$ cat src/rtl/frame_deserializer.sv
// Serial-to-parallel deserializer with sync-word frame alignment.
// Hunts for SYNC_WORD, emits FRAME_WORDS payload words per frame and re-checks sync with a flywheel.
module frame_deserializer #(
  parameter int                DATA_W      = 32,
  parameter logic [DATA_W-1:0] SYNC_WORD   = 32'hA5A5_F00F,
  parameter int                FRAME_WORDS = 4,
  parameter int                MISS_LIMIT  = 2,
  parameter bit                MSB_FIRST   = 1'b1,
  localparam int               IDX_W       = (FRAME_WORDS > 1) ? $clog2(FRAME_WORDS) : 1
) (
  input  logic              clk,
  input  logic              rst_n,
  input  logic              bit_en,
  input  logic              data_in,
  output logic [DATA_W-1:0] data_out,
  output logic              data_valid,
  output logic [IDX_W-1:0]  word_idx,
  output logic              frame_start,
  output logic              locked,
  output logic              sync_err
);

  localparam int CW = $clog2(DATA_W + 1);
  localparam int MW = $clog2(MISS_LIMIT + 1);
  localparam logic [CW-1:0]    LAST_BIT  = CW'(DATA_W - 1);
  localparam logic [CW-1:0]    FILL_FULL = CW'(DATA_W);
  localparam logic [IDX_W-1:0] LAST_WORD = IDX_W'(FRAME_WORDS - 1);
  localparam logic [MW-1:0]    MISS_MAX  = MW'(MISS_LIMIT);

  typedef enum logic [1:0] {HUNT, PAYLOAD, CHECK} state_t;

  state_t            state;
  logic [DATA_W-1:0] shift_reg;
  logic [DATA_W-1:0] shifted;
  logic [CW-1:0]     bit_cnt;
  logic [CW-1:0]     fill_cnt;
  logic [IDX_W-1:0]  word_cnt;
  logic [MW-1:0]     miss_cnt;
  logic [MW-1:0]     miss_next;
  logic              word_done;
  logic              fill_ok;
  logic              sync_hit;

  always_comb begin
    shifted = shift_reg;
    if (MSB_FIRST) begin
      shifted = {shift_reg[DATA_W-2:0], data_in};
    end else begin
      shifted = {data_in, shift_reg[DATA_W-1:1]};
    end
    word_done = (bit_cnt == LAST_BIT);
    // The bit being sampled now completes a full window when DATA_W-1 bits are already in.
    fill_ok   = (fill_cnt >= LAST_BIT);
    sync_hit  = (shifted == SYNC_WORD);
    miss_next = miss_cnt + MW'(1);
  end

  always_ff @(posedge clk or negedge rst_n) begin
    if (!rst_n) begin
      state       <= HUNT;
      shift_reg   <= '0;
      bit_cnt     <= '0;
      fill_cnt    <= '0;
      word_cnt    <= '0;
      miss_cnt    <= '0;
      data_out    <= '0;
      data_valid  <= 1'b0;
      word_idx    <= '0;
      frame_start <= 1'b0;
      locked      <= 1'b0;
      sync_err    <= 1'b0;
    end else begin
      data_valid  <= 1'b0;
      frame_start <= 1'b0;
      sync_err    <= 1'b0;
      if (bit_en) begin
        shift_reg <= shifted;
        if (fill_cnt != FILL_FULL) begin
          fill_cnt <= fill_cnt + CW'(1);
        end
        case (state)
          HUNT: begin
            if (fill_ok && sync_hit) begin
              state    <= PAYLOAD;
              locked   <= 1'b1;
              bit_cnt  <= '0;
              word_cnt <= '0;
              miss_cnt <= '0;
            end
          end
          PAYLOAD: begin
            if (word_done) begin
              bit_cnt     <= '0;
              data_out    <= shifted;
              data_valid  <= 1'b1;
              word_idx    <= word_cnt;
              frame_start <= (word_cnt == '0);
              if (word_cnt == LAST_WORD) begin
                word_cnt <= '0;
                state    <= CHECK;
              end else begin
                word_cnt <= word_cnt + IDX_W'(1);
              end
            end else begin
              bit_cnt <= bit_cnt + CW'(1);
            end
          end
          CHECK: begin
            if (word_done) begin
              bit_cnt <= '0;
              if (sync_hit) begin
                miss_cnt <= '0;
                state    <= PAYLOAD;
              end else begin
                sync_err <= 1'b1;
                miss_cnt <= miss_next;
                // Too many consecutive misses: drop lock and demand a fresh full window.
                if (miss_next == MISS_MAX) begin
                  state    <= HUNT;
                  locked   <= 1'b0;
                  fill_cnt <= '0;
                  miss_cnt <= '0;
                end else begin
                  state <= PAYLOAD;
                end
              end
            end else begin
              bit_cnt <= bit_cnt + CW'(1);
            end
          end
          default: begin
            state  <= HUNT;
            locked <= 1'b0;
          end
        endcase
      end
    end
  end

endmodule

$ cat config.mk
export PLATFORM = ihp-sg13g2
export DESIGN_NAME = frame_deserializer
export DESIGN_NICKNAME = d
export VERILOG_FILES = /design/src/rtl/frame_deserializer.sv
export SDC_FILE = /design/constraint.sdc
export NUM_CORES = 1
export LEC_CHECK = 0
export ABC_AREA = 1
export ABC_CLOCK_PERIOD_IN_PS = 1700
export BUFFER_PORTS_ARGS = -buffer_cell sg13g2_buf_2
export CAP_MARGIN = 20
export CORE_MARGIN = 35
export CORE_UTILIZATION = 50
export CTS_CLUSTER_SIZE = 7
export DETAILED_ROUTE_END_ITERATION = 16
export PLACE_DENSITY = 0.77
export SETUP_SLACK_MARGIN = 0.3
export SLEW_MARGIN = 20
export SYNTH_ARGS = -nofsm -noshare
export SYNTH_HDL_FRONTEND = slang
export SYNTH_SLANG_ARGS = --single-unit
$ cat constraint.sdc
create_clock -name clk -period 1.7 [get_ports clk]
set_clock_uncertainty 0.2 [all_clocks]
set_input_delay 0.34 -clock clk [delete_from_list [all_inputs] [get_ports clk]]
set_output_delay 0.34 -clock clk [all_outputs]
set_load 0.01 [all_outputs]
==> metrics, run 1 <==
post-route clock period utilization=85.2%; CP endpoint kind=register; Cells after DPL=499; GR Layer Usage Metal3=7.25%; Hold Path Class=register to register; Worst Slack Setup Final=0.251 ns; Std-Cell Rows=30; CP Data Required Time=1.72 ns; top cells by count, synth=87 x dfrbpq_1, 79 x nand2_1, 68 x nor2_1, 58 x inv_1, 50 x a21oi_1; worst reg2reg path startpoint=shift_reg[29]; Clk pwr share=25.2%; P_leak=340 nW; vias in the first global route=3055; minimum clock period=1.45 ns; Most common cell on crit path=nand2_2; first-pass GRT wire length=19.3 mm; grt peak-use layer=Metal2; drt initial violations=112; antenna violations before repair=0; Tap Count=0; Comb power frac=10.4%; Hold Startpoint=shift_reg[4]; CTS tree=built; dpl hpwl=9.13 mm; hold path cells=2; Final ANT Viol Nets=0; setup TNS=0 ns; maximum clock insertion buffer count=2; ANT cells=0; PD cells=542 mW/mm2; number of buffers created by CTS=17; Total Routed Length=13.4 mm; worst setup path category=register to register; Metal4 WL=360 um; Yosys top cell area share=62.1%; die height=187 um; post-synth top area cell=dfrbpq_1; RSZ-0062 raised after global routing=true; # Max-Cap Violations=0; CTS Sinks=87; wire per inst=24.1 um; non-filler cells, final=557; share of total power in sequential cells=64.4%; worst-path fanout max=4; DP Worst Slack=-0.0826 ns; Metal4 usage=0.0383%; FF-to-FF path depth=12; NetSw=947 uW; sequential element share of the synthesized area=62.1%; initial core utilization=51.7%; clock root buffer master=buf_4; area grow syn2layout=32.6%; Synth area leaders=dfrbpq_1 62%, nand2_1 8.3%, nor2_1 7.2%, a21oi_1 6.6%, o21ai_1 5.2%; share of cells above drive strength 1=38.1%; routability cong.=0.493; Slowest cell on crit path=dfrbpq_1; via count=3222; VDD IR-drop max=0.00806 V; max-fanout violation count=1; pin count of the biggest net entering global routing=17; post-route DRC violation count=0; CP Cell Sequence=inv_2, nand2_2, nor2_2, nand2_2, nor2_2, nand3_1, buf_1, nand2_2, nand2_1, nor2b_1, nand2b_1, nand2_2; fin nets=554; area of the die=0.0350 mm2; Worst Hold End=shift_reg[5]; drt first pass iters=4; Critical Path AT=1.47 ns; number of flip-flops in the largest register=32; IO buf count=41; P_int=3.98 mW; Hold Vio Cnt, Final=0; gr ovfl total=0; Core Box Area=0.0133 mm2; Mapped Cells=425; failing checks=fanout limit; Final Setup Violations=0; DIE WIDTH=187 um; routed wl Metal3=5.30 mm; r2r endpoint=state[0]; FF-to-FF setup slack=0.25 ns; Peak Freq=690 MHz; Netlist Area Pre-Place=0.00687 mm2; Cell variety after synth=20; Core Util, Final=68.6%; Clk Latency, worst-skew pair=0.34 ns; critical path's largest stage delay=0.19 ns; Slew Viols, Final=0; Metal2 Wirelength=7.71 mm; H-tree depth=4; element type at the critical path start=register; Slew @ Worst Pin=0.270 ns; syn avg cell area=16.2 um2; DR vias/cell=5.78; Mapped Nets=429; Top FF cell, synth=dfrbpq_1; Slew headroom=89.3%; Reg clk slew, reported paths=0.04 ns; # IOs=42; gr usage total=4.89%; number of synthesized register bits=87; status=finished, violations left; most frequent cell after synthesis=dfrbpq_1; switch share=19.2%; GR Metal2 Demand/Resource=12.9%; synthesis warning total=1
-- area by class of cell --
class | count | area [um2]
sequential | 87 | 4310
fill | 588 | 4180
multi-input combinational | 266 | 2520
timing repair buffer | 120 | 1490
clock buffer | 17 | 392
inverter | 58 | 348
clock inverter | 9 | 49.0
-- power by group through the flow --
stage          logic (mW)  registers [mW]  clock network (mW)
6_report            0.512            3.18                1.24
5_1_grt             0.571            3.19                1.35
4_1_cts             0.427            3.14                1.27
3_5_place_dp        0.399            3.17                   0
3_3_place_gp        0.380            3.16                   0
2_1_floorplan       0.278            3.14                   0
-- placed cells by master (no fill, tap or decap), types with 2 or more instances in the layout --
| master | n |
|---|---|
| dfrbpq_2 | 27 |
| nor2b_1 | 5 |
| nor4_1 | 2 |
| nand2_1 | 57 |
| nand2_2 | 24 |
| buf_16 | 10 |
| a21oi_1 | 29 |
| nor2_2 | 35 |
| nor3_1 | 6 |
| a21oi_2 | 21 |
| o21ai_1 | 39 |
| dfrbpq_1 | 60 |
| nor2_1 | 34 |
| nor3_2 | 3 |
| nand3_1 | 5 |
| dlygate4sd3_1 | 3 |
| buf_1 | 49 |
| inv_2 | 15 |
| inv_1 | 51 |
| buf_8 | 23 |
| buf_2 | 51 |
-- worst max-delay path by stage --
stage	start	endpoint
2_1_floorplan	data_in	bit_cnt[1]
3_3_place_gp	data_in	bit_cnt[4]
3_5_place_dp	bit_cnt[2]	data_out[13]
4_1_cts	bit_cnt[1]	data_out[12]
5_1_grt	bit_cnt[1]	data_out[21]
6_report	shift_reg[29]	state[0]
-- per-stage QoR --
| stage | cell area, um2 | power [mW] | hold WS [ns] |
|---|---|---|---|
| global placement | 7480 | 3.54 | 0.0660 |
| floorplan | 6870 | 3.42 | 0.0564 |
| detailed placement | 7510 | 3.57 | 0.0702 |
| CTS | 8320 | 4.84 | 0.000380 |
| finish | 9100 | 4.93 | 0.0885 |
| global route | 9100 | 5.11 | 0.0958 |
-- critical path, delay by kind of cell, from the launching register on --
kind / cells / cell delay, ns
and+or+nand+nor: 10 / 0.77
DFF: 1 / 0.19
buffers and inverters: 2 / 0.16
-- routing by layer --
layer,vias to the layer above,part of all wire [%]
Metal5,-,0.58
Metal4,14,2.7
Metal3,88,39
Metal2,1432,57
Metal1,1688,-
-- logic make-up after synthesis --
family	count (synthesis)	synth area share (%)
and+or+nand+nor	174	19.4
xor gates and xnor gates	1	0.211
AOI/OAI and AO/OA	90	11.9
muxes	1	0.264
buffers and inverters	72	6.16
DFF	87	62.1
-- timing repair --
item | CTS | global route
endpoints found under the setup margin | 45 | 61
gates resized for setup | 42 | 128
pin swaps | 6 | 29
endpoints found under the hold margin | 3 | 1
setup buffers | 10 | 19
hold buffers | 2 | 1
Power figures use the tool's default switching activity.
==> run 2, diff against run 1 <==
--- a/config.mk
+++ b/config.mk
@@ -6,7 +6,7 @@
 export NUM_CORES = 1
 export LEC_CHECK = 0
 export ABC_AREA = 1
-export ABC_CLOCK_PERIOD_IN_PS = 1700
+export ABC_CLOCK_PERIOD_IN_PS = 1820
 export BUFFER_PORTS_ARGS = -buffer_cell sg13g2_buf_2
 export CAP_MARGIN = 20
 export CORE_MARGIN = 35
==> constraint.sdc (replaced) <==
create_clock -name clk -period 1.82 [get_ports clk]
set_clock_uncertainty 0.2 [all_clocks]
set_input_delay 0.364 -clock clk [delete_from_list [all_inputs] [get_ports clk]]
set_output_delay 0.364 -clock clk [all_outputs]
set_load 0.01 [all_outputs]
==> metrics, run 2 (synthesis gave the netlist of run 1 again) <==
drt first pass iters=4 (unchanged); H-tree depth=4 (unchanged); CTS tree=built (unchanged); post-route DRC violation count=0 (unchanged); Core Box Area=0.0133 mm2 (unchanged); routed wl Metal3=4.91 mm (was 5.30 mm); commonest cells after routing, fill and taps aside=85 x dfrbpq_1, 78 x nand2_1, 64 x inv_1 (was 60 x dfrbpq_1, 57 x nand2_1, 51 x inv_1, 51 x buf_2, 49 x buf_1); VDD IR-drop max=0.00729 V (was 0.00806 V); minimum clock period=1.47 ns (was 1.45 ns); gr ovfl total=0 (unchanged); antenna violations before repair=0 (unchanged); dpl hpwl=9.00 mm (was 9.13 mm); CP Cell Sequence=nand2_2, nor3_2, nand4_1, nor2_2, buf_8, buf_4, buf_4, nor2_1, a21oi_1 (was inv_2, nand2_2, nor2_2, nand2_2, nor2_2, nand3_1, buf_1, nand2_2, nand2_1, nor2b_1, nand2b_1, nand2_2); fin nets=525 (was 554); Most common cell on crit path=buf_4 (was nand2_2); Fillers=675 (was 588); Core Util, Final=60.9% (was 68.6%); Critical Path AT=1.47 ns (about the same); maximum clock insertion buffer count=2 (unchanged); Slew @ Worst Pin=0.240 ns (was 0.270 ns); Total Routed Length=11.6 mm (was 13.4 mm); hold path cells=2 (unchanged); routability cong.=0.489 (was 0.493); worst-path fanout max=8 (was 4); Worst path top cell family by delay=simple AND/OR/NAND/NOR gates (unchanged); Final Setup Violations=0 (unchanged); setup TNS=0 ns (unchanged); CP Data Required Time=1.83 ns (was 1.72 ns); vias in the first global route=3029 (was 3055); Clk Latency, worst-skew pair=0.33 ns (was 0.34 ns); CP endpoint kind=register (unchanged); post-route clock period utilization=80.6% (was 85.2%); Reg clk slew, reported paths=0.03 ns (was 0.04 ns); max-fanout violation count=1 (unchanged); area grow syn2layout=17.8% (was 32.6%); Metal2 Wirelength=6.20 mm (was 7.71 mm); Slowest cell on crit path=dfrbpq_1 (unchanged); most common cell after layout, fill and taps aside=dfrbpq_1 (unchanged); failing checks=fanout limit (unchanged); IO buf count=41 (unchanged); FF-to-FF path depth=9 (was 12); initial core utilization=51.7% (unchanged); CTS Sinks=87 (unchanged); die height=187 um (unchanged); Slew headroom=90.4% (was 89.3%); worst setup path category=register to register (unchanged); DIE WIDTH=187 um (unchanged); Levels on crit path=9 (was 12); Final ANT Viol Nets=0 (unchanged); critical path's largest stage delay=0.19 ns (about the same); number of buffers created by CTS=17 (unchanged); Hold Vio Cnt, Final=0 (unchanged); share of cells above drive strength 1=17.2% (was 38.1%); Tap Count=0 (unchanged); element type at the critical path start=register (unchanged); WP buf/inv=3 (was 2); Hold Path Class=input pin to register (was register to register); area of the die=0.0350 mm2 (unchanged); clock root buffer master=buf_4 (unchanged); via count=2985 (was 3222); first-pass GRT wire length=18.5 mm (was 19.3 mm); drt initial violations=128 (was 112); Metal4 WL=423 um (was 360 um); Std-Cell Rows=30 (unchanged); P_leak=371 nW (was 340 nW); wire per inst=21.9 um (was 24.1 um); ANT cells=0 (unchanged); pin count of the biggest net entering global routing=17 (unchanged); Slew Viols, Final=0 (unchanged); # Max-Cap Violations=0 (unchanged); # IOs=42 (unchanged); PD cells=554 mW/mm2 (was 542 mW/mm2); RSZ-0062 raised after global routing=false (was true); DR vias/cell=5.65 (was 5.78); number of flip-flops in the largest register=32 (unchanged); Peak Freq=682 MHz (was 690 MHz); status=finished, violations left (unchanged); gr usage total=4.66% (was 4.89%)
## run 2: path summary, 6_finish.rpt
path,start,to,slack [ns]
setup / recovery,bit_cnt[1],data_out[7],0.35
hold / removal,bit_en,fill_cnt[0],0.03
setup reg to reg,bit_cnt[1],data_out[7],0.35
hold reg to reg,miss_cnt[1],miss_cnt[1],0.08
max in group asynchronous,rst_n,data_out[29],0.91
min in group asynchronous,rst_n,shift_reg[5],0.16
## run 2: metal layers
layer / share of wire (%) / track usage, % / vias to the layer above
Metal1: - / - / 1619
Metal2: 54 / 11.7 / 1300
Metal3: 43 / 7.30 / 63
Metal4: 3.7 / 0.115 / 3
Metal5: 0.21 / 0 / -
## run 2: area by class of cell
type / count / area, um2 / area share [%]
Clock buffer: 17 / 392 / 4.84
Clock inverter: 9 / 49.0 / 0.605
Inverter: 58 / 321 / 3.97
Multi-Input combinational cell: 266 / 2220 / 27.4
Sequential cell: 87 / 4270 / 52.7
Timing Repair Buffer: 91 / 844 / 10.4
## run 2: worst register-to-register path, stage delays in order (launching register included)
cell	delay, ns
dfrbpq_1	0.19
nand2_2	0.08
nor3_2	0.14
nand4_1	0.18
nor2_2	0.10
buf_8	0.10
buf_4	0.11
buf_4	0.12
nor2_1	0.04
a21oi_1	0.07
## run 2: power breakdown
part,total [mW],internal (mW),switching (mW)
Clock,1.15,0.677,0.477
Sequential,2.93,2.85,0.0885
Combinational,0.395,0.143,0.252
## run 2: timing repair
item                                    4_1_cts  5_1_grt
endpoints found under the setup margin       20       47
gates resized for setup                       0       26
pin swaps                                     1        6
hold endpoints to repair                      0        1
setup buffers                                 2        5
hold buffers                                  0        1
## run 2: stage by stage
stage	cells	hold slack [ns]	total power, mW	setup slack [ns]	instance area, um2
after floorplan	425	0.0564	3.19	0.439	6870
after global placement	494	0.0650	3.31	0.259	7470
after detailed placement	494	0.0698	3.33	0.226	7470
after CTS	522	0.00278	4.49	0.298	7930
after global routing	528	0.0123	4.66	0.256	8090
final	528	0.0279	4.48	0.353	8090
==> run 3, diff against run 2 <==
--- a/config.mk
+++ b/config.mk
@@ -5,8 +5,8 @@
 export SDC_FILE = /design/constraint.sdc
 export NUM_CORES = 1
 export LEC_CHECK = 0
-export ABC_AREA = 1
-export ABC_CLOCK_PERIOD_IN_PS = 1820
+export ABC_AREA = 0
+export ABC_CLOCK_PERIOD_IN_PS = 1500
 export BUFFER_PORTS_ARGS = -buffer_cell sg13g2_buf_2
 export CAP_MARGIN = 20
 export CORE_MARGIN = 35
==> constraint.sdc (replaced) <==
create_clock -name clk -period 1.5 [get_ports clk]
set_clock_uncertainty 0.2 [all_clocks]
set_input_delay 0.3 -clock clk [delete_from_list [all_inputs] [get_ports clk]]
set_output_delay 0.3 -clock clk [all_outputs]
set_load 0.01 [all_outputs]
==> metrics, run 3 <==
number of flip-flops in the largest register=32 (unchanged); Synth area leaders=dfrbpq_1 63%, mux2_1 16%, o21ai_1 2.5%, nor4_2 1.9%, nor2_1 1.8% (was dfrbpq_1 62%, nand2_1 8.3%, nor2_1 7.2%, a21oi_1 6.6%, o21ai_1 5.2%); maximum clock insertion buffer count=2 (unchanged); via count=2569 (was 2985); die height=186 um (was 187 um); Clk Latency, worst-skew pair=0.34 ns (was 0.33 ns); RSZ-0062 raised after global routing=true (was false); Hold Vio Cnt, Final=0 (unchanged); Mapped Cells=287 (was 425); Core Box Area=0.0132 mm2 (was 0.0133 mm2); dpl hpwl=8.56 mm (was 9.00 mm); Top FF cell, synth=dfrbpq_1 (unchanged); area grow syn2layout=21.9% (was 17.8%); post-route DRC violation count=0 (unchanged); DIE WIDTH=186 um (was 187 um); Slew @ Worst Pin=0.262 ns (was 0.240 ns); FF-to-FF setup slack=0.11 ns (was 0.35 ns); routability cong.=0.495 (was 0.489); CP endpoint kind=register (unchanged); FF-to-FF path depth=6 (was 9); gr ovfl total=0 (unchanged); P_leak=365 nW (was 371 nW); setup TNS=0 ns (unchanged); VDD IR-drop max=0.00976 V (was 0.00729 V); commonest cells after routing, fill and taps aside=66 x dfrbpq_1, 61 x mux2_1, 49 x buf_1 (was 85 x dfrbpq_1, 78 x nand2_1, 64 x inv_1); max-fanout violation count=1 (unchanged); Tap Count=0 (unchanged); initial core utilization=51.4% (was 51.7%); Mapped Nets=291 (was 429); share of cells above drive strength 1=27.5% (was 17.2%); wire per inst=29.0 um (was 21.9 um); Hold Startpoint=bit_en (unchanged); Cell variety after synth=30 (was 20); r2r endpoint=miss_cnt[0] (was data_out[7]); drt first pass iters=4 (unchanged); Metal4 WL=285 um (was 423 um); Fillers=637 (was 675); DP Worst Slack=0.00704 ns (was 0.226 ns); Netlist Area Pre-Place=0.00677 mm2 (was 0.00687 mm2); number of synthesized register bits=87 (unchanged); Core Util, Final=62.6% (was 60.9%); vias in the first global route=2661 (was 3029); # IOs=42 (unchanged); first-pass GRT wire length=18.6 mm (was 18.5 mm); most frequent cell after synthesis=dfrbpq_1 (unchanged); number of buffers created by CTS=17 (unchanged); CTS tree=built (unchanged); Worst Slack Setup Final=0.105 ns (was 0.353 ns); worst reg2reg path startpoint=shift_reg[0] (was bit_cnt[1]); Yosys top cell area share=63.0% (was 62.1%); H-tree depth=4 (unchanged); Peak Freq=717 MHz (was 682 MHz); PnR Total Power=5.85 mW (was 4.48 mW); FF/Latch Area=0.00430 mm2 (was 0.00427 mm2); worst-path fanout max=7 (was 8); Final Setup Violations=0 (unchanged); antenna violations before repair=0 (unchanged); Hold Path Class=input pin to register (unchanged); worst setup path category=register to register (unchanged); drt initial violations=118 (was 128); synthesis warning total=1 (unchanged); hold path cells=4 (was 2); CTS Sinks=87 (unchanged); pin count of the biggest net entering global routing=17 (unchanged); minimum clock period=1.39 ns (was 1.47 ns); clock root buffer master=buf_4 (unchanged); DR vias/cell=6.25 (was 5.65); post-synth top area cell=dfrbpq_1 (unchanged); IO buf count=41 (unchanged); # Max-Cap Violations=0 (unchanged); area of the die=0.0347 mm2 (was 0.0350 mm2); multi-input combinational cell area=0.00241 mm2 (was 0.00222 mm2); syn avg cell area=23.6 um2 (was 16.2 um2); sequential element share of the synthesized area=63.0% (was 62.1%); fin nets=408 (was 525); Reg clk slew, reported paths=0.04 ns (was 0.03 ns); Worst Hold End=fill_cnt[2] (was fill_cnt[0]); routed wl Metal3=5.25 mm (was 4.91 mm); element type at the critical path start=register (unchanged); CP Data Required Time=1.52 ns (was 1.83 ns); most common cell after layout, fill and taps aside=dfrbpq_1 (unchanged); Total Routed Length=11.9 mm (was 11.6 mm); status=finished, violations left (unchanged); post-route clock period utilization=93.0% (was 80.6%); Final ANT Viol Nets=0 (unchanged); gr usage total=4.85% (was 4.66%); top cells by count, synth=87 x dfrbpq_1, 61 x mux2_1, 19 x o21ai_1, 17 x nor2_1, 13 x nand2_1 (was 87 x dfrbpq_1, 79 x nand2_1, 68 x nor2_1, 58 x inv_1, 50 x a21oi_1); Slew headroom=89.6% (was 90.4%); Highest Signal Layer=Metal4 (was Metal5); Metal2 Wirelength=6.39 mm (was 6.20 mm); Std-Cell Rows=30 (unchanged); ANT cells=0 (unchanged); Slew Viols, Final=0 (unchanged); PD cells=710 mW/mm2 (was 554 mW/mm2); failing checks=fanout limit (unchanged); Critical Path AT=1.41 ns (was 1.47 ns)
run 3: metrics by stage:
| stage | std cells | cell area, um2 | hold WS (ns) |
|---|---|---|---|
| 6_report | 411 | 8250 | 0.0664 |
| 5_1_grt | 411 | 8250 | 0.0712 |
| 4_1_cts | 399 | 8110 | 0.00856 |
| 3_5_place_dp | 361 | 7410 | 0.0778 |
| 3_3_place_gp | 361 | 7410 | 0.0818 |
| 2_1_floorplan | 287 | 6880 | 0.0722 |
run 3: critical path, cell delays in order, from the launching register on:
cell and delay (ns):
dfrbpq_2 0.20, nand4_1 0.18, nor4_2 0.22, nand2b_2 0.12, nor4_2 0.14, buf_4 0.15
o21ai_1 0.07
run 3: repair_timing:
action,in CTS,in global routing
hold endpoints to repair,2,3
pin swaps,10,15
endpoints found under the setup margin,54,57
hold buffers,1,1
gates resized for setup,35,11
setup buffers,11,11
run 3: logic make-up after synthesis:
| kind of cell | Yosys count | share of synthesized area, % |
|---|---|---|
| AOI/OAI and AO/OA | 31 | 4.59 |
| xor gates and xnor gates | 7 | 1.50 |
| buffers and inverters | 18 | 1.82 |
| DFF | 87 | 63.0 |
| muxes | 64 | 17.2 |
| and+or+nand+nor | 80 | 11.9 |
run 3: report_power, final:
| part | switching, mW | internal (mW) |
|---|---|---|
| logic | 0.191 | 0.288 |
| registers | 0.256 | 3.71 |
| clock network | 0.590 | 0.823 |
| total | 1.04 | 4.82 |
run 3: layout make-up:
| type | count | share of cell area [%] |
|---|---|---|
| Inverter | 8 | 0.528 |
| Sequential cell | 87 | 52.1 |
| Clock inverter | 9 | 0.594 |
| Multi-Input combinational cell | 182 | 29.3 |
| Clock buffer | 17 | 4.75 |
| Timing Repair Buffer | 108 | 12.7 |
run 3: worst max path at each step:
stage | start | endpoint | slack, ns
floorplan | bit_en | miss_cnt[0] | 0.20
global placement | data_in | state[0] | 0.03
detailed placement | data_in | bit_cnt[1] | 0.007
CTS | shift_reg[8] | miss_cnt[0] | 0.10
global route | shift_reg[19] | miss_cnt[0] | 0.01
finish | shift_reg[0] | miss_cnt[0] | 0.11
run 3: layer usage:
layer	vias to the layer above	GRT usage (%)
Metal5	-	0
Metal4	0	0
Metal3	50	7.37
Metal2	1180	12.6
Metal1	1339	-
